<file path="config.mk">
export PLATFORM = ihp-sg13g2
export DESIGN_NAME = gpr_writeback
export DESIGN_NICKNAME = d
export VERILOG_FILES = /design/src/rtl/gpr_writeback_pkg.sv /design/src/rtl/gpr_writeback_wb_fifo.sv /design/src/rtl/gpr_writeback.sv
export SDC_FILE = /design/constraint.sdc
export NUM_CORES = 1
export LEC_CHECK = 0
export BUFFER_PORTS_ARGS = -buffer_cell sg13g2_buf_2
export CELL_PAD_IN_SITES_DETAIL_PLACEMENT = 0
export CELL_PAD_IN_SITES_GLOBAL_PLACEMENT = 1
export CORE_MARGIN = 24
export CORE_UTILIZATION = 50
export DETAILED_ROUTE_END_ITERATION = 8
export GPL_TIMING_DRIVEN = 0
export PLACE_DENSITY = 0.88
export SLEW_MARGIN = 25
export SYNTH_ARGS = -nofsm -noshare
export SYNTH_HDL_FRONTEND = slang
export SYNTH_SLANG_ARGS = --single-unit
</file>
<file path="constraint.sdc">
create_clock -name clk -period 3.6 [get_ports clk]
set_input_delay 0 -clock clk [delete_from_list [all_inputs] [get_ports clk]]
set_output_delay 0 -clock clk [all_outputs]
set_load 0.02 [all_outputs]
</file>
<file path="src/rtl/gpr_writeback_pkg.sv">
// rtl/gpr_writeback_pkg.sv - shared constants and queued-entry field layout for gpr_writeback
package gpr_writeback_pkg;

    // Architectural register numbers with special handling.
    localparam int REG_ZERO     = 0;
    localparam int OVERFLOW_REG = 30;

    // A queued entry is packed MSB to LSB as {valid, addr, data, of_en, overflow}.
    // The widths are parameters of the user, so the layout is given as bit offsets.
    localparam int OVF_BIT  = 0;
    localparam int OFEN_BIT = 1;
    localparam int DATA_LSB = 2;

    function automatic int entry_w(input int addr_w, input int data_w);
        return data_w + addr_w + 3;
    endfunction

    function automatic int addr_lsb(input int data_w);
        return DATA_LSB + data_w;
    endfunction

    function automatic int valid_bit(input int addr_w, input int data_w);
        return DATA_LSB + data_w + addr_w;
    endfunction

endpackage

</file>
<file path="src/rtl/gpr_writeback_wb_fifo.sv">
// rtl/gpr_writeback_wb_fifo.sv - DEPTH-entry sync FIFO exposing every slot for associative search
module wb_fifo #(
    parameter int DEPTH = 4,
    parameter int W     = 8
) (
    input  logic                       clk,
    input  logic                       rst,
    input  logic                       push,
    input  logic [W-1:0]               din,
    input  logic                       pop,
    output logic [$clog2(DEPTH):0]     count,
    output logic [$clog2(DEPTH)-1:0]   head_ptr,
    output logic [W-1:0]               head_data,
    output logic [W-1:0]               entries [DEPTH],
    output logic [DEPTH-1:0]           live
);
    localparam int PW = $clog2(DEPTH);
    localparam int CW = PW + 1;

    logic [W-1:0]  mem [DEPTH];
    logic [PW-1:0] head;
    logic [PW-1:0] tail;
    logic          do_push;
    logic          do_pop;

    // Guard against overrun/underrun so a misbehaving caller cannot corrupt the count.
    assign do_push = push && (count < CW'(DEPTH));
    assign do_pop  = pop && (count != '0);

    // Pointer and occupancy update; pointers wrap naturally because DEPTH is a power of two.
    always_ff @(posedge clk) begin
        if (rst) begin
            head  <= '0;
            tail  <= '0;
            count <= '0;
        end else begin
            if (do_push) tail <= tail + PW'(1);
            if (do_pop)  head <= head + PW'(1);
            count <= count + CW'(do_push) - CW'(do_pop);
        end
    end

    // Storage carries no reset; stale slots are masked by live.
    always_ff @(posedge clk) begin
        if (do_push && !rst) mem[tail] <= din;
    end

    // A slot is live when its distance from the head is below the occupancy.
    always_comb begin
        live = '0;
        for (int i = 0; i < DEPTH; i++) begin
            live[i] = CW'(PW'(i) - head) < count;
        end
    end

    assign head_ptr  = head;
    assign head_data = mem[head];
    assign entries   = mem;

endmodule

</file>
<file path="src/rtl/gpr_writeback.sv">
// rtl/gpr_writeback.sv - register-file write queue with decode forwarding (optional WB_FWD_EN)
module gpr_writeback
    import gpr_writeback_pkg::*;
#(
    parameter int DEPTH  = 4,
    parameter int DATA_W = 32,
    parameter int ADDR_W = 5
) (
    input  logic                      clk,
    input  logic                      rst,
    input  logic                      in_valid,
    output logic                      in_ready,
    input  logic [ADDR_W-1:0]         in_addr,
    input  logic [DATA_W-1:0]         in_data,
    input  logic                      in_of_en,
    input  logic                      in_overflow,
    input  logic                      wb_hold,
    output logic                      write_en,
    output logic [ADDR_W-1:0]         write_addr,
    output logic [DATA_W-1:0]         write_data,
    output logic                      of_write_en,
    output logic                      overflow,
    input  logic [ADDR_W-1:0]         fwd_addr_1,
    input  logic [ADDR_W-1:0]         fwd_addr_2,
    output logic                      fwd_hit_1,
    output logic                      fwd_hit_2,
    output logic [DATA_W-1:0]         fwd_data_1,
    output logic [DATA_W-1:0]         fwd_data_2,
    output logic                      of_pending,
    output logic [$clog2(DEPTH):0]    count
);
    localparam int PW     = $clog2(DEPTH);
    localparam int CW     = PW + 1;
    localparam int EW     = entry_w(ADDR_W, DATA_W);
    localparam int A_LSB  = addr_lsb(DATA_W);
    localparam int V_BIT  = valid_bit(ADDR_W, DATA_W);

    logic            push;
    logic            pop;
    logic            trap;
    logic [EW-1:0]   din;
    logic [EW-1:0]   head_data;
    logic [EW-1:0]   entries [DEPTH];
    logic [PW-1:0]   head_ptr;
    logic [DEPTH-1:0] live;

    // Writes to $0 are dropped at the door unless they carry an overflow trap.
    assign trap     = in_of_en && in_overflow;
    assign in_ready = count < CW'(DEPTH);
    assign push     = in_valid && in_ready && !((in_addr == ADDR_W'(REG_ZERO)) && !trap);
    // Reset blocks the drain so a queued write cannot commit in the reset cycle.
    assign pop      = !rst && (count != '0) && !wb_hold;
    assign din      = {1'b1, in_addr, in_data, in_of_en, in_overflow};

    wb_fifo #(
        .DEPTH (DEPTH),
        .W     (EW)
    ) u_fifo (
        .clk       (clk),
        .rst       (rst),
        .push      (push),
        .din       (din),
        .pop       (pop),
        .count     (count),
        .head_ptr  (head_ptr),
        .head_data (head_data),
        .entries   (entries),
        .live      (live)
    );

    // Register-file write port driven straight from the head entry while draining.
    always_comb begin
        write_en    = 1'b0;
        write_addr  = '0;
        write_data  = '0;
        of_write_en = 1'b0;
        overflow    = 1'b0;
        if (pop) begin
            write_en    = 1'b1;
            write_addr  = head_data[A_LSB +: ADDR_W];
            write_data  = head_data[DATA_LSB +: DATA_W];
            of_write_en = head_data[OFEN_BIT];
            overflow    = head_data[OVF_BIT];
        end
    end

    // Any queued trapping entry makes decode hold off reads of the overflow register.
    always_comb begin
        of_pending = 1'b0;
        for (int i = 0; i < DEPTH; i++) begin
            if (live[i] && entries[i][OFEN_BIT] && entries[i][OVF_BIT]) of_pending = 1'b1;
        end
    end

`ifdef WB_FWD_EN
    function automatic logic fwd_match(input logic [EW-1:0] e, input logic [ADDR_W-1:0] a);
        return e[V_BIT] && (a != ADDR_W'(REG_ZERO)) && (e[A_LSB +: ADDR_W] == a)
               && !(e[OFEN_BIT] && e[OVF_BIT]);
    endfunction

    // Walk oldest to newest so the youngest matching entry overrides earlier ones.
    always_comb begin
        logic [PW-1:0] idx;
        fwd_hit_1  = 1'b0;
        fwd_hit_2  = 1'b0;
        fwd_data_1 = '0;
        fwd_data_2 = '0;
        idx        = '0;
        for (int k = 0; k < DEPTH; k++) begin
            idx = head_ptr + PW'(k);
            if (CW'(k) < count) begin
                if (fwd_match(entries[idx], fwd_addr_1)) begin
                    fwd_hit_1  = 1'b1;
                    fwd_data_1 = entries[idx][DATA_LSB +: DATA_W];
                end
                if (fwd_match(entries[idx], fwd_addr_2)) begin
                    fwd_hit_2  = 1'b1;
                    fwd_data_2 = entries[idx][DATA_LSB +: DATA_W];
                end
            end
        end
    end
`else
    // Without forwarding decode stalls on a non-empty queue instead.
    assign fwd_hit_1  = 1'b0;
    assign fwd_hit_2  = 1'b0;
    assign fwd_data_1 = '0;
    assign fwd_data_2 = '0;

    logic unused_fwd;
    assign unused_fwd = ^{fwd_addr_1, fwd_addr_2, head_ptr};
`endif

endmodule

</file>
; ---- Word-level counts from Yosys, hierarchy flattened
; Cells that the tools add are included.
[classes]
n_bitwise = 2
n_lt_le_gt_ge = 8
muxes = 15
n_addsub = 8
n_reduce_logical = 24
[ops]
columns = operator, count
row1 = bitwise mux 160 bit, 1
row2 = binary-select mux 40 bit (select 2 bit), 1
row3 = demux 40 bit (select 2 bit), 1
row4 = two-way mux 39 bit, 2
row5 = two-way mux 40 bit, 1
row6 = two-way mux 32 bit, 1
row7 = logical AND 1 bit, 18
row8 = < comparator 3 bit, 4
row9 = two-way mux 1 bit, 7
row10 = >= comparator 3 bit (second input constant), 2
row11 = inverter 2 -> 3 bit, 2
row12 = subtractor 1 x 2 -> 3 bit (first input constant), 2
row13 = subtractor 2 x 2 -> 3 bit (first input constant), 2
row14 = zero test 5 bit, 1
row15 = two-way mux 5 bit, 1
row16 = adder 2 x 1 -> 2 bit (second input constant), 2
row17 = zero test 1 bit, 4
row18 = adder 3 x 1 -> 3 bit, 1
row19 = < comparator 3 x 1 -> 1 bit (second input constant), 1
row20 = < comparator 3 bit (second input constant), 1
row21 = nonzero test 3 bit, 1
row22 = subtractor 3 x 1 -> 3 bit, 1
[totals]
register_bits = 167
wordCells = 64
in_bits = 53

; ---- Depth between registers and ports, before layout
; Gate-level depths: netlist of the first run.
[depth]
ltp_word = 8
ltp_mapped = 9

; ---- Hierarchy
; Synthesis of the first run repeated with hierarchy kept, for this count alone.
[hier_totals]
cells_unflattened = 625
area_unflattened_um2 = 15028.6
[by_module_without_submodules]
columns = mod, cells_per_inst, area_each_um2, seq_area_each_um2, instances
row1 = wb_fifo, 457, 13684.1, 8181.1, 1
row2 = gpr_writeback, 168, 1344.5, 0.0, 1

; ---- Worst setup path after synthesis of the first run
; Ideal clock, no wire load.
[synth_timing]
path_kind = register to register
from = register u_fifo.count[2]
to = register u_fifo.mem (netlist bit u_fifo.entries[29])
setup_time_ps = 122
arrival_ps = 1116
path_slack_ps = 2362
stages_incl_launch_ff = 9
n_path_buf = 4
path_cell_list = dfrbpq_1 > buf_8 > nand2b_1 > a21o_1 > buf_4 > nor4_2 > buf_8 > buf_8 > mux2_1
[synth_via]
elab_chain_len = 5
[synth_lines]
columns = element, line
row1 = "start, declared", gpr_writeback_wb_fifo.sv:11  ; output logic [$clog2(DEPTH):0] count,
row2 = "start signal, assigned", gpr_writeback_wb_fifo.sv:39  ; count <= count + CW'(do_push) - CW'(do_pop);
row3 = < comparator 3 bit *, "gpr_writeback_wb_fifo.sv:27, gpr_writeback.sv:49"
row4 = logical AND 1 bit (2 in a row), gpr_writeback.sv:50  ; assign push = in_valid && in_ready && !((in_addr == ADDR_W'(REG_ZERO)) && !trap);
row5 = logical AND 1 bit *, gpr_writeback_wb_fifo.sv:27  ; assign do_push = push && (count < CW'(DEPTH));
row6 = logical AND 1 bit *, gpr_writeback_wb_fifo.sv:45  ; if (do_push && !rst) mem[tail] <= din;
row7 = "end signal, assigned by index", gpr_writeback_wb_fifo.sv:45
row8 = "end, declared", gpr_writeback_wb_fifo.sv:20  ; logic [W-1:0] mem [DEPTH];
; Mark *: on every way between the ends. The rest lies on a longest branch, timed or not.
; A chain may end at the register's enable or synchronous reset.

; ---- Worst setup path in the final report of the first run
[layout_timing]
from = register u_fifo.head[0] (netlist: u_fifo.head_ptr[0])
to = output port write_data[21]
[layout_via]
elab_chain_len = 5
[layout_lines]
columns = element, line
row1 = "start, declared", gpr_writeback_wb_fifo.sv:21  ; logic [PW-1:0] head;
row2 = "start signal, assigned", gpr_writeback_wb_fifo.sv:38  ; if (do_pop) head <= head + PW'(1);
row3 = inverter 2 -> 3 bit (implied by the code), gpr_writeback_wb_fifo.sv:57  ; assign head_data = mem[head];
row4 = binary-select mux 40 bit (select 2 bit), gpr_writeback_wb_fifo.sv:57
row5 = two-way mux 39 bit (implied by the code) (2 in a row), gpr_writeback_wb_fifo.sv:57
row6 = two-way mux 32 bit, gpr_writeback.sv:78  ; if (pop) begin
row7 = "end, declared", gpr_writeback.sv:20  ; output logic [DATA_W-1:0] write_data,
; No other way between the ends. The select of a mux whose other input is x is not followed.

==> impl_metrics.yaml, run 1 <==
setup_path:
  setup.worst_path.class: "register to output pin"
  worstPathMaxFanout: 8
  r2r_cells: 10
  path_cells: "buf_2 -> buf_1 -> buf_1 -> buf_1 -> mux4_1 -> and2_1 -> buf_2"
  cp.arrival_ns: 2.03
  critPathBufInv: 5
  r2r_slack_ns: 1.61
  path_delay_family: "buffers and inverters"
  path_depth: 7
  slowest_stage: "buf_1"
  path_common_cell: "buf_1"
  slowest_delay_ns: 0.41
  end_kind: "output pin"
  start_kind: "register"
  required_ns: 3.60
floorplanning:
  die-area_sq_mm: 0.04670
  io_pins: 164
  n_tap_cell: 0
  fp.coreArea_sq_mm: 0.02731
  initial_core_util_pct: 51.74
  die_y_um: 216.1
  num_rows: 43
  dieWidth_um: 216.1
detailed_routing:
  drt_iter0_markers: 164
  drc: 0
  dr.pass1.iters: 4
  totalWireLength_um: 28810
  routedWlPerCell_um: 28.78
  wl_metal4_um: 304
  drt-metal2-wl_um: 16420
  drtAntennaViolNets: 0
  vias: 5095
  wl_metal3_um: 12080
  via_per_inst: 5.090
sta:
  skew_ns: 0.005301
  holdWs_ns: 0.09976
  worstMarginPinSlew_ns: 0.4589
  hold_viol_final: 0
  max_clock_freq_mhz: 491.9
  period_needed_ns: 2.033
  drv_fanout: 1
  setup_viol: 0
  rsz0062_at_grt: "no"
  fin_crit_sh_pct: 56.47
  maxSlewViolCount: 0
  max_slew_margin_pct: 81.70
  finalSetupTns_ns: 0
global_routing:
  grt_pass1_wl_um: 43980
  grt_pass1_vias: 5753
  grt_max_degree: 17
  track_usage_pct: 8.292
  overflow: 0
  antenna_found_initial: 0
synth:
  synth_top_cell_by_area: "dfrbpq_1"
  synthDistinctLibCells: 29
  synth_top_area_share_pct: 56.52
  synth_area_leaders: "dfrbpq_1 (57%), mux2_1 (20%), mux4_1 (11%)"
  yosys-top-cells-count: "dfrbpq_1 (163), mux2_1 (157), buf_1 (82), and2_1 (40), mux4_1 (39)"
  synth_area_per_cell_sq_um: 25.18
  synth_warnings: 1
  synthMostInstantiatedCell: "dfrbpq_1"
  synthCells: 561
  ys_seq_area_share_pct: 56.52
  syn_area_sq_mm: 0.01413
  ys.flop_type: "dfrbpq_1"
  yosys_register_bits: 163
clock_network:
  cts-root-buf: "buf_8"
  cts_tree: "built"
  cts.sinks: 163
  cts_max_level: 5
  clk_latency_ns: 0.37
  cts_buffers: 49
  cts_buffer_depth: 3
  clk_pin_slew_worst_paths_ns: 0.03
final_layout:
  nNetsFinal: 1053
  nFillCells: 1214
  n_antenna_cell: 0
  final_layout_size_suffix_gt1_share_pct: 15.98
  area.growth.synth_to_final_pct: 34.44
  fin_cells: 1001
pwr:
  leakage_uw: 0.6682
  vdd_drop_max_mv: 3.425
  p_per_area_mw_per_mm2: 312.8
place:
  port_buffers: 87
  dp.cells: 908
  dp_hpwl_um: 22220
  gp_congestion: 0.6023
flow_run:
  maxCapViolations: 0
worst_hold_path:
  hold_depth: 6
  hp-class: "input port to register"
run_status:
  outcome: "complete, but fails checks"
  violations: "max-fanout violations"
[stage by stage]
step	cell area [sq um]	total power (uW)	utilization, %	setup WS (ns)
finish	19000	5941	69.56	1.567
global route	19000	6145	69.56	1.429
CTS	19000	5954	69.56	1.543
detailed placement	16810	4004	61.54	1.589
global placement	16570	3950	60.66	2.191
floorplan	15780	3812	-	2.362
[where the power goes]
part	switching [uW]	internal (uW)
combinational	250	456
clock	600	1320
sequential	180	3140
[worst paths after layout]
check | start | end
worst min-delay path | in_valid | u_fifo.tail[1]
worst max register to register | u_fifo.count[2] | u_fifo.entries[38]
worst min register to register | u_fifo.entries[45] | u_fifo.entries[45]
worst max-delay path | u_fifo.head_ptr[0] | write_data[21]
[worst register-to-register path: stages, from the launching register on]
cell,delay [ns]
dfrbpq_1,0.20
buf_8,0.09
nand2b_1,0.07
a21o_1,0.12
buf_4,0.11
nor4_2,0.20
buf_8,0.14
buf_1,0.27
buf_8,0.17
buf_1,0.26
mux2_1,0.23
[kinds of logic (layout without fill, tap and decap cells)]
logic type             count (synthesis)  in the layout  share of synthesized area (%)
AO/OA/AOI/OAI                         19             19                          1.322
XOR/XNOR                               4              4                         0.4109
buffers and inverters                105            318                          6.280
flip-flops                           163            163                          56.52
multiplexers                         196            196                          30.68
other                                  2            229                         0.1027
AND/OR/NAND/NOR                       72             72                          4.687
[registers in the layout, summed over array words and instances (netlist names)]
register	count
u_fifo.entries	156
u_fifo.count	3
u_fifo.head_ptr	2
u_fifo.tail	2
[layer usage]
metal,up-vias,GRT usage [%],part of all wire (%)
Metal1,2763,-,-
Metal2,2275,21.61,57
Metal3,55,12.43,42
Metal4,2,0.1292,1.1
Metal5,-,0,0.0069
[cell type report]
class | count | area (sq um) | share of cell area (%)
tie | 229 | 1662 | 8.750
buffer | 101 | 865.5 | 4.556
clock buffer | 49 | 1504 | 7.919
inverter | 4 | 21.77 | 0.1146
multi-input combinational | 291 | 5242 | 27.60
clock inverter | 3 | 16.33 | 0.08597
sequential | 163 | 7985 | 42.04
timing repair buffer | 161 | 1698 | 8.941
[cell usage in the layout (no fill, tap or decap), types with 2 or more instances in the layout]
master         count
a21o_1             2
a21oi_1            6
and2_1            40
buf_1            115
buf_16            16
buf_2             98
buf_4              2
buf_8             39
dfrbpq_1         163
dlygate4sd3_1     41
inv_1              7
mux2_1           157
mux4_1            39
nand2_1            9
nand2_2            2
nor2_1            10
nor3_1             3
nor4_2             2
o21ai_1            9
tiehi            163
tielo             66
xnor2_1            3
[repair_timing]
item | in CTS | in global routing
hold buffers | 41 | 0
endpoints found under the hold margin | 161 | 0
setup buffers | 0 | 0
resized for setup | 0 | 0
Note: power is estimated with default switching activity, not from simulation.
==> inputs of run 2 (changes only) <==
Settings changed: CORE_UTILIZATION 50 to 47, PLACE_DENSITY 0.88 to 0.83.
Clock period 3.6 ns to 2.02 ns, I/O delays scaled along.
==> impl_metrics.yaml, run 2 (synthesis gave the netlist of run 1 again) <==
run_status:
  outcome: "complete, but fails checks"
  violations: "max-fanout violations"
place:
  pre_cts_ws_ns: -0.007044
  gp_congestion: 0.5289
  dp_hpwl_um: 22110
  dp.cells: 908
  port_buffers: 87
global_routing:
  antenna_found_initial: 0
  grt_pass1_vias: 5788
  grt_pass1_wl_um: 43400
  track_usage_pct: 7.858
  overflow: 0
  grt_max_degree: 17
floorplanning:
  die-area_sq_mm: 0.04901
  die_y_um: 221.4
  initial_core_util_pct: 47.93
  fp.coreArea_sq_mm: 0.02947
  io_pins: 164
  dieWidth_um: 221.4
  num_rows: 45
  n_tap_cell: 0
setup_path:
  cp.arrival_ns: 2.11
  slowest_stage: "buf_1"
  end_kind: "register"
  path_cells: "buf_8 -> nand2b_1 -> a21o_1 -> buf_4 -> nor4_2 -> buf_8 -> buf_2 -> buf_8 -> buf_1 -> mux2_1"
  startpoint: "u_fifo.count[2]"
  rr_startpoint: "u_fifo.count[2]"
  setup.worst_path.class: "register to register"
  path_common_cell: "buf_8"
  start_kind: "register"
  worstPathMaxFanout: 8
  required_ns: 2.27
  slowest_delay_ns: 0.27
pwr:
  vdd_drop_max_mv: 7.186
  p_per_area_mw_per_mm2: 556.2
  leakage_uw: 0.8048
sta:
  worstMarginPinSlew_ns: 0.3188
  hold_viol_final: 0
  max_slew_margin_pct: 87.28
  maxSlewViolCount: 0
  layout_setup_ws_ns: 0.1546
  rsz0062_at_grt: "no"
  fin_crit_sh_pct: 92.35
  setup_viol: 0
  max_clock_freq_mhz: 536.1
  skew_ns: 0.004372
  period_needed_ns: 1.865
  finalSetupTns_ns: 0
  drv_fanout: 1
detailed_routing:
  routedWlPerCell_um: 28.53
  drc: 0
  wl_metal3_um: 11940
  drtAntennaViolNets: 0
  totalWireLength_um: 28560
  drt-metal2-wl_um: 16110
  wl_metal4_um: 505
  vias: 5114
  highest_layer: "Metal4"
  dr.pass1.iters: 4
  via_per_inst: 5.109
  drt_iter0_markers: 170
clock_network:
  cts.sinks: 163
  cts_tree: "built"
  clk_latency_ns: 0.37
  cts_buffers: 49
  cts_max_level: 5
  clk_pin_slew_worst_paths_ns: 0.02
  cts-root-buf: "buf_8"
  cts_buffer_depth: 3
worst_hold_path:
  hp-class: "input port to register"
  min_from: "in_valid"
final_layout:
  final_layout_size_suffix_gt1_share_pct: 16.68
  nNetsFinal: 1053
  area.growth.synth_to_final_pct: 34.57
  fin_cells: 1001
  largest_reg_flops: 156
  final_cell_mix: "dfrbpq_1 (163), tiehi (163), mux2_1 (157)"
  n_antenna_cell: 0
flow_run:
  maxCapViolations: 0
## run 2: changes by cell type in the layout (fill, tap and decap cells not counted)
| cell | change |
|---|---|
| nor3_2 | +1 |
| nor3_1 | -1 |
| buf_2 | +6 |
| buf_1 | -6 |
## run 2: layer usage
layer / vias to the layer above / global-route usage [%]
Metal5: - / 0
Metal1: 2762 / -
Metal2: 2288 / 20.33
Metal3: 64 / 11.98
Metal4: 0 / 0.02705
## run 2: cell type report
type                    instances  area, sq um
plain buffers                 101        865.5
clock buffers                  49         1504
clock inverters                 3        16.33
fillers                      1375        10460
inverters                       4        21.77
multi-input cells             291         5249
flip-flops and latches        163         7985
tie cells                     229         1662
repair buffers                161         1709
## run 2: final timing paths
kind,end,slack [ns],cells past startpoint
worst max-delay path,u_fifo.entries[30],0.15,10
worst min-delay path,u_fifo.tail[0],0.07,6
worst max register to register,u_fifo.entries[30],0.15,10
worst min register to register,u_fifo.entries[144],0.32,1
## run 2: per-stage QoR
step           hold WS, ns  utilization [%]  area [sq um]  power (uW)
2_1_floorplan       0.1291                -         15780        6793
3_3_place_gp        0.2143            56.20         16570        7042
3_5_place_dp        0.2157            57.01         16810        7136
4_1_cts            0.08024            64.46         19000       10610
5_1_grt            0.09032            64.51         19010       10930
6_report           0.07261            64.51         19010       10570
## run 2: critical path: cells and delay by family, from the launching register on
| family | cells | cell delay (ns) |
|---|---|---|
| flip-flops | 1 | 0.21 |
| AO/OA/AOI/OAI | 1 | 0.12 |
| buffers and inverters | 6 | 0.91 |
| multiplexers | 1 | 0.23 |
| AND/OR/NAND/NOR | 2 | 0.28 |
## run 2: power by group
| group | switching (uW) | total (uW) | internal, uW |
|---|---|---|---|
| clock | 1060 | 3410 | 2350 |
| sequential | 319 | 5910 | 5590 |
| combinational | 448 | 1260 | 812 |
## run 2: repair_timing
item	4_1_cts	5_1_grt
hold buffers	41	0
setup endpoints to repair	11	49
endpoints found under the hold margin	161	0
setup buffers	0	0
resized for setup	3	4
==> inputs of run 3 (changes only) <==
Settings changed: PLACE_DENSITY 0.83 to 0.87.
==> impl_metrics.yaml, run 3 (synthesis gave the netlist of run 1 again) <==
setup_path:
  slowest_delay_ns: 0.31
  path_common_cell: "buf_1"
  path_cells: "buf_2 -> buf_1 -> buf_1 -> buf_1 -> mux4_1 -> and2_1 -> buf_2"
  end_kind: "output pin"
  worstPathMaxFanout: 8
  cp.arrival_ns: 1.87
  required_ns: 2.02
  start_kind: "register"
  slowest_stage: "mux4_1"
  setup.worst_path.class: "register to output pin"
global_routing:
  track_usage_pct: 7.481
  antenna_found_initial: 0
  grt_max_degree: 17
  overflow: 0
  grt_pass1_vias: 5642
  grt_pass1_wl_um: 41200
floorplanning:
  n_tap_cell: 0
  die_y_um: 221.4
  num_rows: 45
  initial_core_util_pct: 47.93
  io_pins: 164
  fp.coreArea_sq_mm: 0.02947
  dieWidth_um: 221.4
  die-area_sq_mm: 0.04901
place:
  placedInstanceArea_sq_mm: 0.01681
  dp.cells: 908
  port_buffers: 87
  gp_congestion: 0.5369
  dp_hpwl_um: 20780
final_layout:
  final_cell_area_sq_mm: 0.01901
  final_layout_size_suffix_gt1_share_pct: 16.78
  final_cell_mix: "dfrbpq_1 (163), tiehi (163), mux2_1 (157)"
  nNetsFinal: 1053
  n_antenna_cell: 0
  largest_reg_flops: 156
  area.growth.synth_to_final_pct: 34.58
  fin_cells: 1001
sta:
  maxSlewViolCount: 0
  setup_viol: 0
  skew_ns: 0.006696
  hold_viol_final: 0
  rsz0062_at_grt: "no"
  fin_crit_sh_pct: 92.44
  max_clock_freq_mhz: 535.5
  max_slew_margin_pct: 87.41
  period_needed_ns: 1.867
  worstMarginPinSlew_ns: 0.3156
  drv_fanout: 1
clock_network:
  clk_pin_slew_worst_paths_ns: 0.03
  cts_tree: "built"
  cts.sinks: 163
  clk_latency_ns: 0.37
  cts_buffers: 49
  cts_max_level: 5
  cts-root-buf: "buf_8"
  cts_buffer_depth: 3
run_status:
  outcome: "complete, but fails checks"
  violations: "max-fanout violations"
detailed_routing:
  drc: 0
  via_per_inst: 4.971
  totalWireLength_um: 27120
  drtAntennaViolNets: 0
  dr.pass1.iters: 4
  vias: 4976
  routedWlPerCell_um: 27.09
  drt_iter0_markers: 150
pwr:
  p_per_area_mw_per_mm2: 555.4
  vdd_drop_max_mv: 6.355
  leakage_uw: 0.8030
  total_power_uw: 10560
worst_hold_path:
  hp-class: "input port to register"
flow_run:
  maxCapViolations: 0
-- run 3: metal layers --
| layer | wire length [um] | track usage (%) |
|---|---|---|
| Metal2 | 14640 | 18.17 |
| Metal3 | 12300 | 12.35 |
| Metal4 | 179 | 0 |
| Metal5 | 0 | 0 |
-- run 3: path summary, 6_finish.rpt --
check                           from                  to  slack, ns  cells past startpoint
setup reg to reg     u_fifo.count[2]  u_fifo.entries[33]       0.19                     10
setup / recovery  u_fifo.head_ptr[0]      write_data[29]       0.15                      7
hold / removal              in_valid      u_fifo.tail[0]       0.07                      6
hold reg to reg   u_fifo.entries[66]  u_fifo.entries[66]       0.31                      1
-- run 3: what timing repair did --
| item | CTS | global route |
|---|---|---|
| endpoints found under the setup margin | 10 | 33 |
| hold buffers | 41 | 0 |
| gates cloned | 0 | 0 |
| hold endpoints to repair | 161 | 0 |
| setup buffers | 0 | 0 |
| gates resized for setup | 2 | 6 |
-- run 3: cell type report --
cell class | count | area, sq um
fillers | 1369 | 10460
flip-flops and latches | 163 | 7985
multi-input cells | 291 | 5249
repair buffers | 161 | 1711
tie cells | 229 | 1662
clock buffers | 49 | 1504
plain buffers | 101 | 865.5
inverters | 4 | 21.77
clock inverters | 3 | 16.33
-- run 3: report_power, final --
group / switching, uW / total [uW] / internal [uW]
clock: 1070 / 3420 / 2350
sequential: 309 / 5900 / 5590
combinational: 429 / 1240 / 812
total: 1810 / 10600 / 8750
-- run 3: critical path, delay by kind of cell, from the launching register on --
kind	cells	cell delay, ns
muxes	1	0.31
DFF	1	0.17
and+or+nand+nor	1	0.09
buffers and inverters	5	0.93
-- run 3: metrics by stage --
| stage | hold slack (ns) | worst slack [ns] | setup TNS, ns | util (%) |
|---|---|---|---|---|
| after floorplan | 0.1291 | 0.7822 | 0 | - |
| after global placement | 0.2176 | 0.5954 | 0 | 56.20 |
| after detailed placement | 0.2187 | -0.006416 | -0.01079 | 57.01 |
| after CTS | 0.06748 | 0.002925 | 0 | 64.48 |
| after global routing | 0.08439 | 0.004321 | 0 | 64.51 |
| final | 0.07271 | 0.1527 | 0 | 64.51 |
